File: config.mk
export PLATFORM = ihp-sg13g2
export DESIGN_NAME = card_eval_unit
export DESIGN_NICKNAME = d
export VERILOG_FILES = /design/src/rtl/card_eval_unit_pkg.sv /design/src/rtl/card_eval_unit_color_count.sv /design/src/rtl/card_eval_unit.sv
export SDC_FILE = /design/constraint.sdc
export NUM_CORES = 1
export LEC_CHECK = 0
export BUFFER_PORTS_ARGS = -buffer_cell sg13g2_buf_2
export CAP_MARGIN = 40
export CELL_PAD_IN_SITES_DETAIL_PLACEMENT = 1
export CELL_PAD_IN_SITES_GLOBAL_PLACEMENT = 1
export CORE_ASPECT_RATIO = 0.9
export CORE_UTILIZATION = 30
export CTS_BUF_LIST = sg13g2_buf_16
export DETAILED_ROUTE_END_ITERATION = 12
export PLACE_DENSITY_LB_ADDON = 0.1
export SLEW_MARGIN = 15
export SYNTH_ARGS = -nofsm -noshare
export SYNTH_HDL_FRONTEND = slang
export SYNTH_SLANG_ARGS = --single-unit
File: constraint.sdc
create_clock -name clk_i -period 0.8 [get_ports clk_i]
set_clock_uncertainty 0.1 [all_clocks]
set_input_delay 0.16 -clock clk_i [delete_from_list [all_inputs] [get_ports clk_i]]
set_output_delay 0.16 -clock clk_i [all_outputs]
set_load 0.02 [all_outputs]
File: src/rtl/card_eval_unit_pkg.sv
// ---------------------------------------------------------------------------
// card_eval_unit_pkg : shared constants and match-result code for the card game
// Revision 1.0
// ---------------------------------------------------------------------------
`default_nettype none

package card_eval_unit_pkg;

  localparam int NUM_CARDS = 9;
  localparam int CARD_W    = 4;

  typedef logic [1:0] match_t;

  localparam match_t MATCH_DRAW = 2'b00;
  localparam match_t MATCH_P1   = 2'b01;
  localparam match_t MATCH_P2   = 2'b10;

endpackage

`default_nettype wire

File: src/rtl/card_eval_unit_color_count.sv
// ---------------------------------------------------------------------------
// card_color_count : counts black (odd) and white (even) cards left in a mask
// Revision 1.0
// ---------------------------------------------------------------------------
`default_nettype none

module card_color_count
  import card_eval_unit_pkg::*;
#(
  parameter int N = NUM_CARDS
) (
  input  logic [N-1:0]      mask_i,
  output logic [CARD_W-1:0] black_o,
  output logic [CARD_W-1:0] white_o
);

  always_comb begin
    black_o = '0;
    white_o = '0;
    for (int k = 0; k < N; k++) begin
      if ((k % 2) == 1) black_o = black_o + CARD_W'(mask_i[k]);
      else              white_o = white_o + CARD_W'(mask_i[k]);
    end
  end

endmodule

`default_nettype wire

File: src/rtl/card_eval_unit.sv
// ---------------------------------------------------------------------------
// card_eval_unit : registered colour counts, hand compare and switch encoder
// Revision 1.0
// ---------------------------------------------------------------------------
`default_nettype none

module card_eval_unit #(
  parameter int NUM_CARDS = card_eval_unit_pkg::NUM_CARDS,
  parameter int ENC_WIDTH = 16,
  parameter int IDX_WIDTH = 4
) (
  input  logic                          clk_i,
  input  logic                          resetn_i,
  input  logic [NUM_CARDS-1:0]          p1_cards_i,
  input  logic [NUM_CARDS-1:0]          p2_cards_i,
  input  logic [IDX_WIDTH-1:0]          p1_hand_i,
  input  logic [IDX_WIDTH-1:0]          p2_hand_i,
  input  logic [ENC_WIDTH-1:0]          sel_vec_i,
  output logic [3:0]                    p1_black_o,
  output logic [3:0]                    p1_white_o,
  output logic [3:0]                    p2_black_o,
  output logic [3:0]                    p2_white_o,
  output card_eval_unit_pkg::match_t    match_result_o,
  output logic                          p1_hand_black_o,
  output logic                          p2_hand_black_o,
  output logic [IDX_WIDTH-1:0]          sel_index_o,
  output logic                          sel_valid_o
);

  logic [3:0]                 p1_black_d, p1_white_d, p2_black_d, p2_white_d;
  card_eval_unit_pkg::match_t match_d;
  logic [IDX_WIDTH-1:0]       sel_index_d;
  logic                       sel_valid_d;

  card_color_count #(.N(NUM_CARDS)) u_p1_count (
    .mask_i  (p1_cards_i),
    .black_o (p1_black_d),
    .white_o (p1_white_d)
  );

  card_color_count #(.N(NUM_CARDS)) u_p2_count (
    .mask_i  (p2_cards_i),
    .black_o (p2_black_d),
    .white_o (p2_white_d)
  );

  always_comb begin
    if (p1_hand_i > p2_hand_i)      match_d = card_eval_unit_pkg::MATCH_P1;
    else if (p2_hand_i > p1_hand_i) match_d = card_eval_unit_pkg::MATCH_P2;
    else                            match_d = card_eval_unit_pkg::MATCH_DRAW;
  end

  // Ascending scan: a later (higher) set bit overwrites earlier ones.
  always_comb begin
    sel_index_d = '0;
    sel_valid_d = 1'b0;
    for (int i = 0; i < ENC_WIDTH; i++) begin
      if (sel_vec_i[i]) begin
        sel_index_d = IDX_WIDTH'(i);
        sel_valid_d = 1'b1;
      end
    end
  end

  always_ff @(posedge clk_i) begin
    if (!resetn_i) begin
      p1_black_o      <= '0;
      p1_white_o      <= '0;
      p2_black_o      <= '0;
      p2_white_o      <= '0;
      match_result_o  <= card_eval_unit_pkg::MATCH_DRAW;
      p1_hand_black_o <= 1'b0;
      p2_hand_black_o <= 1'b0;
      sel_index_o     <= '0;
      sel_valid_o     <= 1'b0;
    end else begin
      p1_black_o      <= p1_black_d;
      p1_white_o      <= p1_white_d;
      p2_black_o      <= p2_black_d;
      p2_white_o      <= p2_white_d;
      match_result_o  <= match_d;
      p1_hand_black_o <= p1_hand_i[0];
      p2_hand_black_o <= p2_hand_i[0];
      sel_index_o     <= sel_index_d;
      sel_valid_o     <= sel_valid_d;
    end
  end

endmodule

`default_nettype wire

==> results of run 1 <==
## state kept, by name, indices dropped and copies added (netlist names)
name,cells
sel_index_o,4
p1_black_o,3
p1_white_o,3
p2_black_o,3
p2_white_o,3
match_result_o,2
p1_hand_black_o,1
p2_hand_black_o,1
sel_valid_o,1
## critical path, stage by stage
cell and delay [ns]:
buf_2 0.07, o21ai_1 0.14, buf_1 0.10, nand3b_1 0.10, a21oi_2 0.08, nor3_2 0.04
## worst min-delay path by stage
stage                  startpoint                          to  slack (ns)  depth (start not counted)
floorplan            p1_hand_i[0]  p1_hand_black_o$_SDFF_PN0_        0.15                          1
global placement    p2_cards_i[1]    p2_black_o[1]$_SDFF_PN0_        0.24                          3
detailed placement  p1_cards_i[1]    p1_black_o[1]$_SDFF_PN0_        0.25                          3
CTS                 p2_cards_i[1]    p2_black_o[1]$_SDFF_PN0_        0.11                          3
global route        p1_cards_i[1]    p1_black_o[1]$_SDFF_PN0_        0.12                          3
finish              p2_cards_i[1]    p2_black_o[1]$_SDFF_PN0_        0.12                          3
## cell type report
cell class / count / area (um^2) / share of cell area [%]
Multi-Input combinational cell: 110 / 1170 / 33.2
Sequential cell: 21 / 1030 / 29.2
Tie cell: 25 / 181 / 5.14
Clock inverter: 3 / 16.3 / 0.463
Clock buffer: 5 / 227 / 6.43
Inverter: 5 / 27.2 / 0.772
Timing Repair Buffer: 102 / 876 / 24.8
## metal layers
metal / vias up / routed length (um)
Metal5: - / 0
Metal4: 0 / 38
Metal3: 8 / 1790
Metal2: 519 / 3660
Metal1: 727 / -
## power groups by stage
| stage | Clock, uW | Sequential [uW] | Combinational (uW) |
|---|---|---|---|
| detailed placement | 0 | 1530 | 463 |
| global route | 1310 | 1530 | 522 |
| floorplan | 0 | 1580 | 176 |
| CTS | 1270 | 1520 | 465 |
| finish | 1240 | 1520 | 471 |
| global placement | 0 | 1530 | 445 |
## cell usage in the layout, fill, tap and decap left out, types with 3 or more instances in the layout
master	Yosys	routed
a21oi_1	12	10
a21oi_2	1	3
and2_1	7	7
and3_1	3	3
buf_1	4	35
buf_16	0	5
buf_2	0	66
dfrbpq_1	21	21
inv_1	5	8
nand2_1	4	4
nand2b_1	8	8
nor2_1	15	13
nor2b_1	5	5
nor3_1	4	3
nor4_2	1	3
o21ai_1	14	14
or2_1	4	4
tiehi	1	21
tielo	1	4
xnor2_1	14	14
## logic make-up after synthesis
logic type / count (synthesis) / synth area share, %
and+or+nand+nor: 65 / 27.5
AOI/OAI and AO/OA: 29 / 12.3
DFF: 21 / 46.0
xor gates and xnor gates: 16 / 10.4
buffers and inverters: 10 / 3.16
other: 2 / 0.649
## stage by stage
step / power [uW] / cells / worst slack, ns
2_1_floorplan: 1750 / 166 / 0.00674
3_5_place_dp: 1990 / 262 / -0.109
6_report: 3240 / 271 / 0.0244
4_1_cts: 3260 / 270 / 0.0314
3_3_place_gp: 1970 / 262 / -0.0784
5_1_grt: 3360 / 271 / -0.00576
## what timing repair did
| action | 4_1_cts | 5_1_grt |
|---|---|---|
| gates resized for setup | 0 | 7 |
| setup endpoints to repair | 0 | 6 |
| setup buffers | 0 | 1 |
==> flow_summary.ini, run 1 <==
[status]
status = finished, final reports clean

[grt]
grt_max_degree = 9
grt_pass1_wl_um = 8590
grt_use_metal4_pct = 0
grt.overflow.total = 0
grtUsagemetal3_pct = 6.40
top_usage_layer = Metal2
grt_antenna_before_repair = 0
grt_pass1_vias = 1351
metal2_usage_pct = 15.5
grtUsageTotal_pct = 5.20

[synthesis]
netlist_area_um2 = 2240
synth-warning-count = 1
avgSynthCellArea_um2 = 15.6
synth_seq_area_share_pct = 46.0
ys_top_cells_by_area = dfrbpq_1, xnor2_1, o21ai_1, nor2_1, a21oi_1
synth-main-ff-cell = dfrbpq_1
yosys-top-cells-count = dfrbpq_1, nor2_1, o21ai_1, xnor2_1, a21oi_1
synth-seq-cells = 21
ys_types = 29
yosysMostFrequentCell = dfrbpq_1
synth_top_area_cell = dfrbpq_1
synthCells = 143
yosysTopAreaCellShare_pct = 46.0

[final_layout]
fill_cells = 522
final_area_um2 = 3530
diodes = 0
nets = 314
area_growth_pct = 57.7
final_util_pct = 49.0
drive_gt1_share_pct = 30.6

[setup_path]
crit_path_end = p1_white_o[1]$_SDFF_PN0_
required_ns = 0.72
start_kind = primary input
worst-setup-path-type = in -> reg
critPathMaxFanout = 3
cp-startpoint = p1_cards_i[6]
cp-end-kind = flop
cp.arrival_ns = 0.69

[sta]
whs_ns = 0.116
rsz0062_at_grt = yes
slew_headroom_pct = 93.8
drv_slew = 0
fmax_mhz = 1290
min_period_over_period_pct = 97.0
drv_fanout = 0
worst_slew_pin_slew_ns = 0.156
period_needed_ns = 0.776
fin_setup_tns_ns = 0
hold_viol_final = 0
setup-violations-final = 0

[cts]
clock_sinks = 21
numCtsBuffers = 5
h-tree-depth = 2
cts_tree = built
hold_buffers = 0
clkTransAtPathRegs_ns = 0.02
clk_path_buf_depth = 2
root_buffer = buf_16

[routing]
wl_um = 5490
firstDrtPassIters = 4
routedWlPerCell_um = 20.2
ant_nets = 0
drcViolationCount = 0
vias_per_cell = 4.63
dr_total_vias = 1254
drt_iter0_drc = 29

[placement]
dpl.hpwl_um = 4870
gp_congestion = 0.509
io_buffers = 64
place_area_um2 = 3230

[job]
maxCapViolations = 0

[power_and_ir_drop]
cellPowerDensity_nw_per_um2 = 917
p_leak_uw = 0.225
power_switching_share_pct = 18.0
combinationalPowerShare_pct = 14.5
ir_drop_mv = 16.7
intPower_uw = 2650
p_switching_uw = 582
seqPwrFrac_pct = 47.0
pwr-share-clk_pct = 38.4

[die]
pin_count = 69
rows = 21
die_w_um = 126
die_area_um2 = 14700
n_tap_cell = 0
fp.coreArea_um2 = 7200
die_h_um = 117
start_util_pct = 31.1

[hold_path]
hp-class = in -> reg
No activity file was read; power rests on OpenSTA's default activity.
==> run 2: changes to the inputs <==
Settings changed: CORE_UTILIZATION 30 to 35.
==> run 2 against run 1 <==
  * Worst setup slack got worse by 0.028 ns
  * Cell count fell by 1.1%
  * Global-route usage rose by 0.65 points
  * The run now ends with setup timing unresolved
  * Critical path type unchanged
  * Critical path depth did not move
==> flow_summary.ini, run 2 (same netlist as run 1, synthesis figures left out) <==
[routing]
wl_metal2_um = 3450
routedWlPerCell_um = 20.6
wl_metal4_um = 44
wl_um = 5520
drt_iter0_drc = 42
vias_per_cell = 4.66
dr_total_vias = 1250
firstDrtPassIters = 4
wl_metal3_um = 2020
ant_nets = 0
drcViolationCount = 0
top_layer_used = Metal4

[power_and_ir_drop]
cellPowerDensity_nw_per_um2 = 921
power_uw = 3250
ir_drop_mv = 5.96
p_leak_uw = 0.150

[sta]
slew_headroom_pct = 93.0
setup-violations-final = 1
fmax_mhz = 1240
min_period_over_period_pct = 100
period_needed_ns = 0.803
hold_viol_final = 0
layout_setup_ws_ns = -0.00333
worst_slew_pin_slew_ns = 0.177
rsz0062_at_grt = yes
drv_fanout = 0
drv_slew = 0

[final_layout]
final_common_cell = buf_2
diodes = 0
largest_reg_flops = 4
drive_gt1_share_pct = 29.5
instances_no_fill = 268
final_area_um2 = 3530
largest_register = sel_index_o
fill_cells = 447
layout_common_cells = buf_2, buf_1, dfrbpq_1, tiehi
final_util_pct = 58.4
area_growth_pct = 57.6
nets = 311

[cts]
clock_sinks = 21
hold_buffers = 0
clk_path_buf_depth = 2
cts_tree = built
numCtsBuffers = 5
clkTransAtPathRegs_ns = 0.02
root_buffer = buf_16
h-tree-depth = 2

[die]
die_area_um2 = 13200
n_tap_cell = 0
start_util_pct = 37.1
rows = 19
fp.coreArea_um2 = 6030
die_h_um = 111
die_w_um = 119
pin_count = 69

[setup_path]
worst-setup-path-type = in -> reg
cp_cell_sequence = buf_16 -> o21ai_1 -> buf_1 -> nand3b_1 -> a21oi_2 -> nor3_2
critPathMaxFanout = 3
cp-end-kind = flop
start_kind = primary input
crit_slowest_cell = o21ai_1
required_ns = 0.72
cp.arrival_ns = 0.72
critPathMaxStageDelay_ns = 0.15

[placement]
gp_congestion = 0.506
io_buffers = 64
dp_slack_ns = -0.108
place_area_um2 = 3210
place_inst = 259
dpl.hpwl_um = 4850

[grt]
grt.overflow.total = 0
grt_pass1_vias = 1371
grt_pass1_wl_um = 8620
grt_max_degree = 9
grtUsageTotal_pct = 5.85
grt_antenna_before_repair = 0

[status]
violations = setup timing
status = complete, but fails checks

[hold_path]
hp-class = in -> reg

[job]
maxCapViolations = 0
-- run 2: cell count changes in the layout (fill, tap and decap cells not counted), moves of 2 or more --
cell,before,now
nor4_1,2,4
nor4_2,3,1
buf_2,66,64
buf_1,35,32
-- run 2: path summary, 6_finish.rpt --
kind / from / to / slack [ns] / cells after the start
setup / recovery: p1_cards_i[6] / p1_white_o[1]$_SDFF_PN0_ / -0.003 / 6
hold / removal: p2_cards_i[1] / p2_black_o[1]$_SDFF_PN0_ / 0.12 / 3
-- run 2: what timing repair did --
item | in CTS | in global routing
setup buffers | 0 | 1
resized for setup | 0 | 6
endpoints found under the setup margin | 0 | 2
-- run 2: worst max-delay path: cells and delay by family --
family                 cells  cell delay [ns]
AOI/OAI and AO/OA          2             0.24
buffers and inverters      2             0.17
and+or+nand+nor            2             0.14
-- run 2: power by group --
group	switching, uW	internal [uW]
sequential	11.0	1510
combinational	245	232
clock	329	920
-- run 2: final cells by class --
| type | instances | area (um^2) | share of cell area (%) |
|---|---|---|---|
| multi-input cells | 110 | 1140 | 32.3 |
| inverters | 5 | 27.2 | 0.772 |
| flip-flops and latches | 21 | 1030 | 29.2 |
| clock inverters | 3 | 16.3 | 0.463 |
| clock buffers | 5 | 227 | 6.43 |
| repair buffers | 99 | 905 | 25.7 |
| tie cells | 25 | 181 | 5.15 |
-- run 2: through the flow --
stage / hold WS, ns / TNS, ns
global placement: 0.245 / -0.668
CTS: 0.115 / 0
global route: 0.131 / -0.0577
finish: 0.123 / -0.00333
detailed placement: 0.261 / -0.987
floorplan: 0.147 / 0
-- run 2: metal layers --
metal   vias to the layer above  GRT usage, %
Metal3                       12          7.61
Metal5                        -             0
Metal2                      514          16.9
Metal4                        0             0
Metal1                      724             -
==> run 3: changes to the inputs <==
Settings changed: CORE_MARGIN from default to 24.
==> run 3 against run 2 <==
  * The run now ends clean
  * Power fell by 0.44%
  * Combinational power fell by 2%
  * Global-route usage fell by 0.73 points
  * Worst setup slack improved by 0.046 ns
  * Sequential share of layout area rose by 0.54 points
  * Critical endpoint is now match_result_o[1]$_SDFF_PP0_
  * Largest cell class unchanged
  * Largest power group unchanged
==> flow_summary.ini, run 3 (same netlist as run 1, synthesis figures left out) <==
[routing]
vias_per_cell = 4.72
firstDrtPassIters = 4
drt_iter0_drc = 23
drcViolationCount = 0
dr_total_vias = 1259
wl_um = 5940
ant_nets = 0
routedWlPerCell_um = 22.2

[power_and_ir_drop]
p_leak_uw = 0.152
cellPowerDensity_nw_per_um2 = 934
ir_drop_mv = 22.1

[die]
die_h_um = 124
pin_count = 69
n_tap_cell = 0
die_w_um = 132
fp.coreArea_um2 = 6030
start_util_pct = 37.1
die_area_um2 = 16400
rows = 19

[hold_path]
hp-class = in -> reg
hp-start = p1_cards_i[1]

[sta]
drv_fanout = 0
hold_viol_final = 0
slew_headroom_pct = 93.7
min_period_over_period_pct = 94.7
rsz0062_at_grt = no
worst_slew_pin_slew_ns = 0.158
layout_setup_ws_ns = 0.0426
fmax_mhz = 1320
setup-violations-final = 0
whs_ns = 0.116
period_needed_ns = 0.757
drv_slew = 0

[cts]
root_buffer = buf_16
h-tree-depth = 2
numCtsBuffers = 5
clock_sinks = 21
clk_path_buf_depth = 2
ctsResizeCount = 0
cts_tree = built
hold_buffers = 0
postCtsSetupBuffers = 0
clkTransAtPathRegs_ns = 0.02

[placement]
gp_congestion = 0.555
io_buffers = 64
dp_slack_ns = -0.118
dpl.hpwl_um = 5330

[final_layout]
largest_register = sel_index_o
largest_reg_flops = 4
nets = 310
fill_cells = 440
final_common_cell = buf_2
area_growth_pct = 54.7
drive_gt1_share_pct = 28.8
diodes = 0
layout_common_cells = buf_2, buf_1, dfrbpq_1, tiehi, nor2_1

[grt]
grt.overflow.total = 0
grt_pass1_wl_um = 9360
grtUsageTotal_pct = 5.12
grt_max_degree = 9
grt_pass1_vias = 1416
grt_antenna_before_repair = 0

[setup_path]
critPathMaxStageDelay_ns = 0.16
crit_slowest_cell = or3_1
required_ns = 0.70
critPathMaxFanout = 3
cp-startpoint = p1_hand_i[2]
crit_buf_inv = 1
start_kind = primary input
worst-setup-path-type = in -> reg
cp.arrival_ns = 0.66
cp-end-kind = flop
cp_cell_sequence = buf_2 -> nand2b_2 -> nand3_1 -> or3_1 -> a21oi_1
path_delay_family = simple AND/OR/NAND/NOR gates

[job]
maxCapViolations = 0

[status]
status = finished, final reports clean
## run 3: through the flow
stage	cell area, um^2	util (%)	total power [uW]	setup TNS (ns)	std cells
6_report	3460	57.4	3230	0	267
4_1_cts	3450	57.2	3260	0	267
3_5_place_dp	3210	53.2	1990	-0.850	259
3_3_place_gp	3210	53.2	1970	-0.511	259
2_1_floorplan	2400	-	1750	0	166
5_1_grt	3460	57.4	3360	0	267
## run 3: final timing paths
kind	endpoint	slack [ns]	cells after the start
min	p1_black_o[1]$_SDFF_PN0_	0.12	3
max	match_result_o[1]$_SDFF_PP0_	0.04	5
## run 3: worst min-delay path: cells and delay by family
kind	cells	cell delay, ns
AND/OR/NAND/NOR	1	0.04
AO/OA/AOI/OAI	1	0.05
buffers and inverters	1	0.07
## run 3: final cells by class
cell class	count	area, um^2	area share, %
timing repair buffer	98	847	24.5
inverter	5	27.2	0.786
multi-input combinational	110	1130	32.8
sequential	21	1030	29.7
clock buffer	5	227	6.55
clock inverter	3	16.3	0.472
tie	25	181	5.24
## run 3: routing by layer
metal | GRT usage (%) | vias to the layer above | wire length (um)
Metal5 | 0 | - | 0
Metal4 | 0 | 0 | 33
Metal3 | 6.80 | 9 | 2220
Metal2 | 14.6 | 532 | 3690
Metal1 | - | 718 | -
## run 3: power by group
part           internal (uW)  total (uW)  switching, uW
Combinational            219         466            247
Clock                    920        1250            326
Sequential              1510        1520           10.5
Total                   2650        3230            584
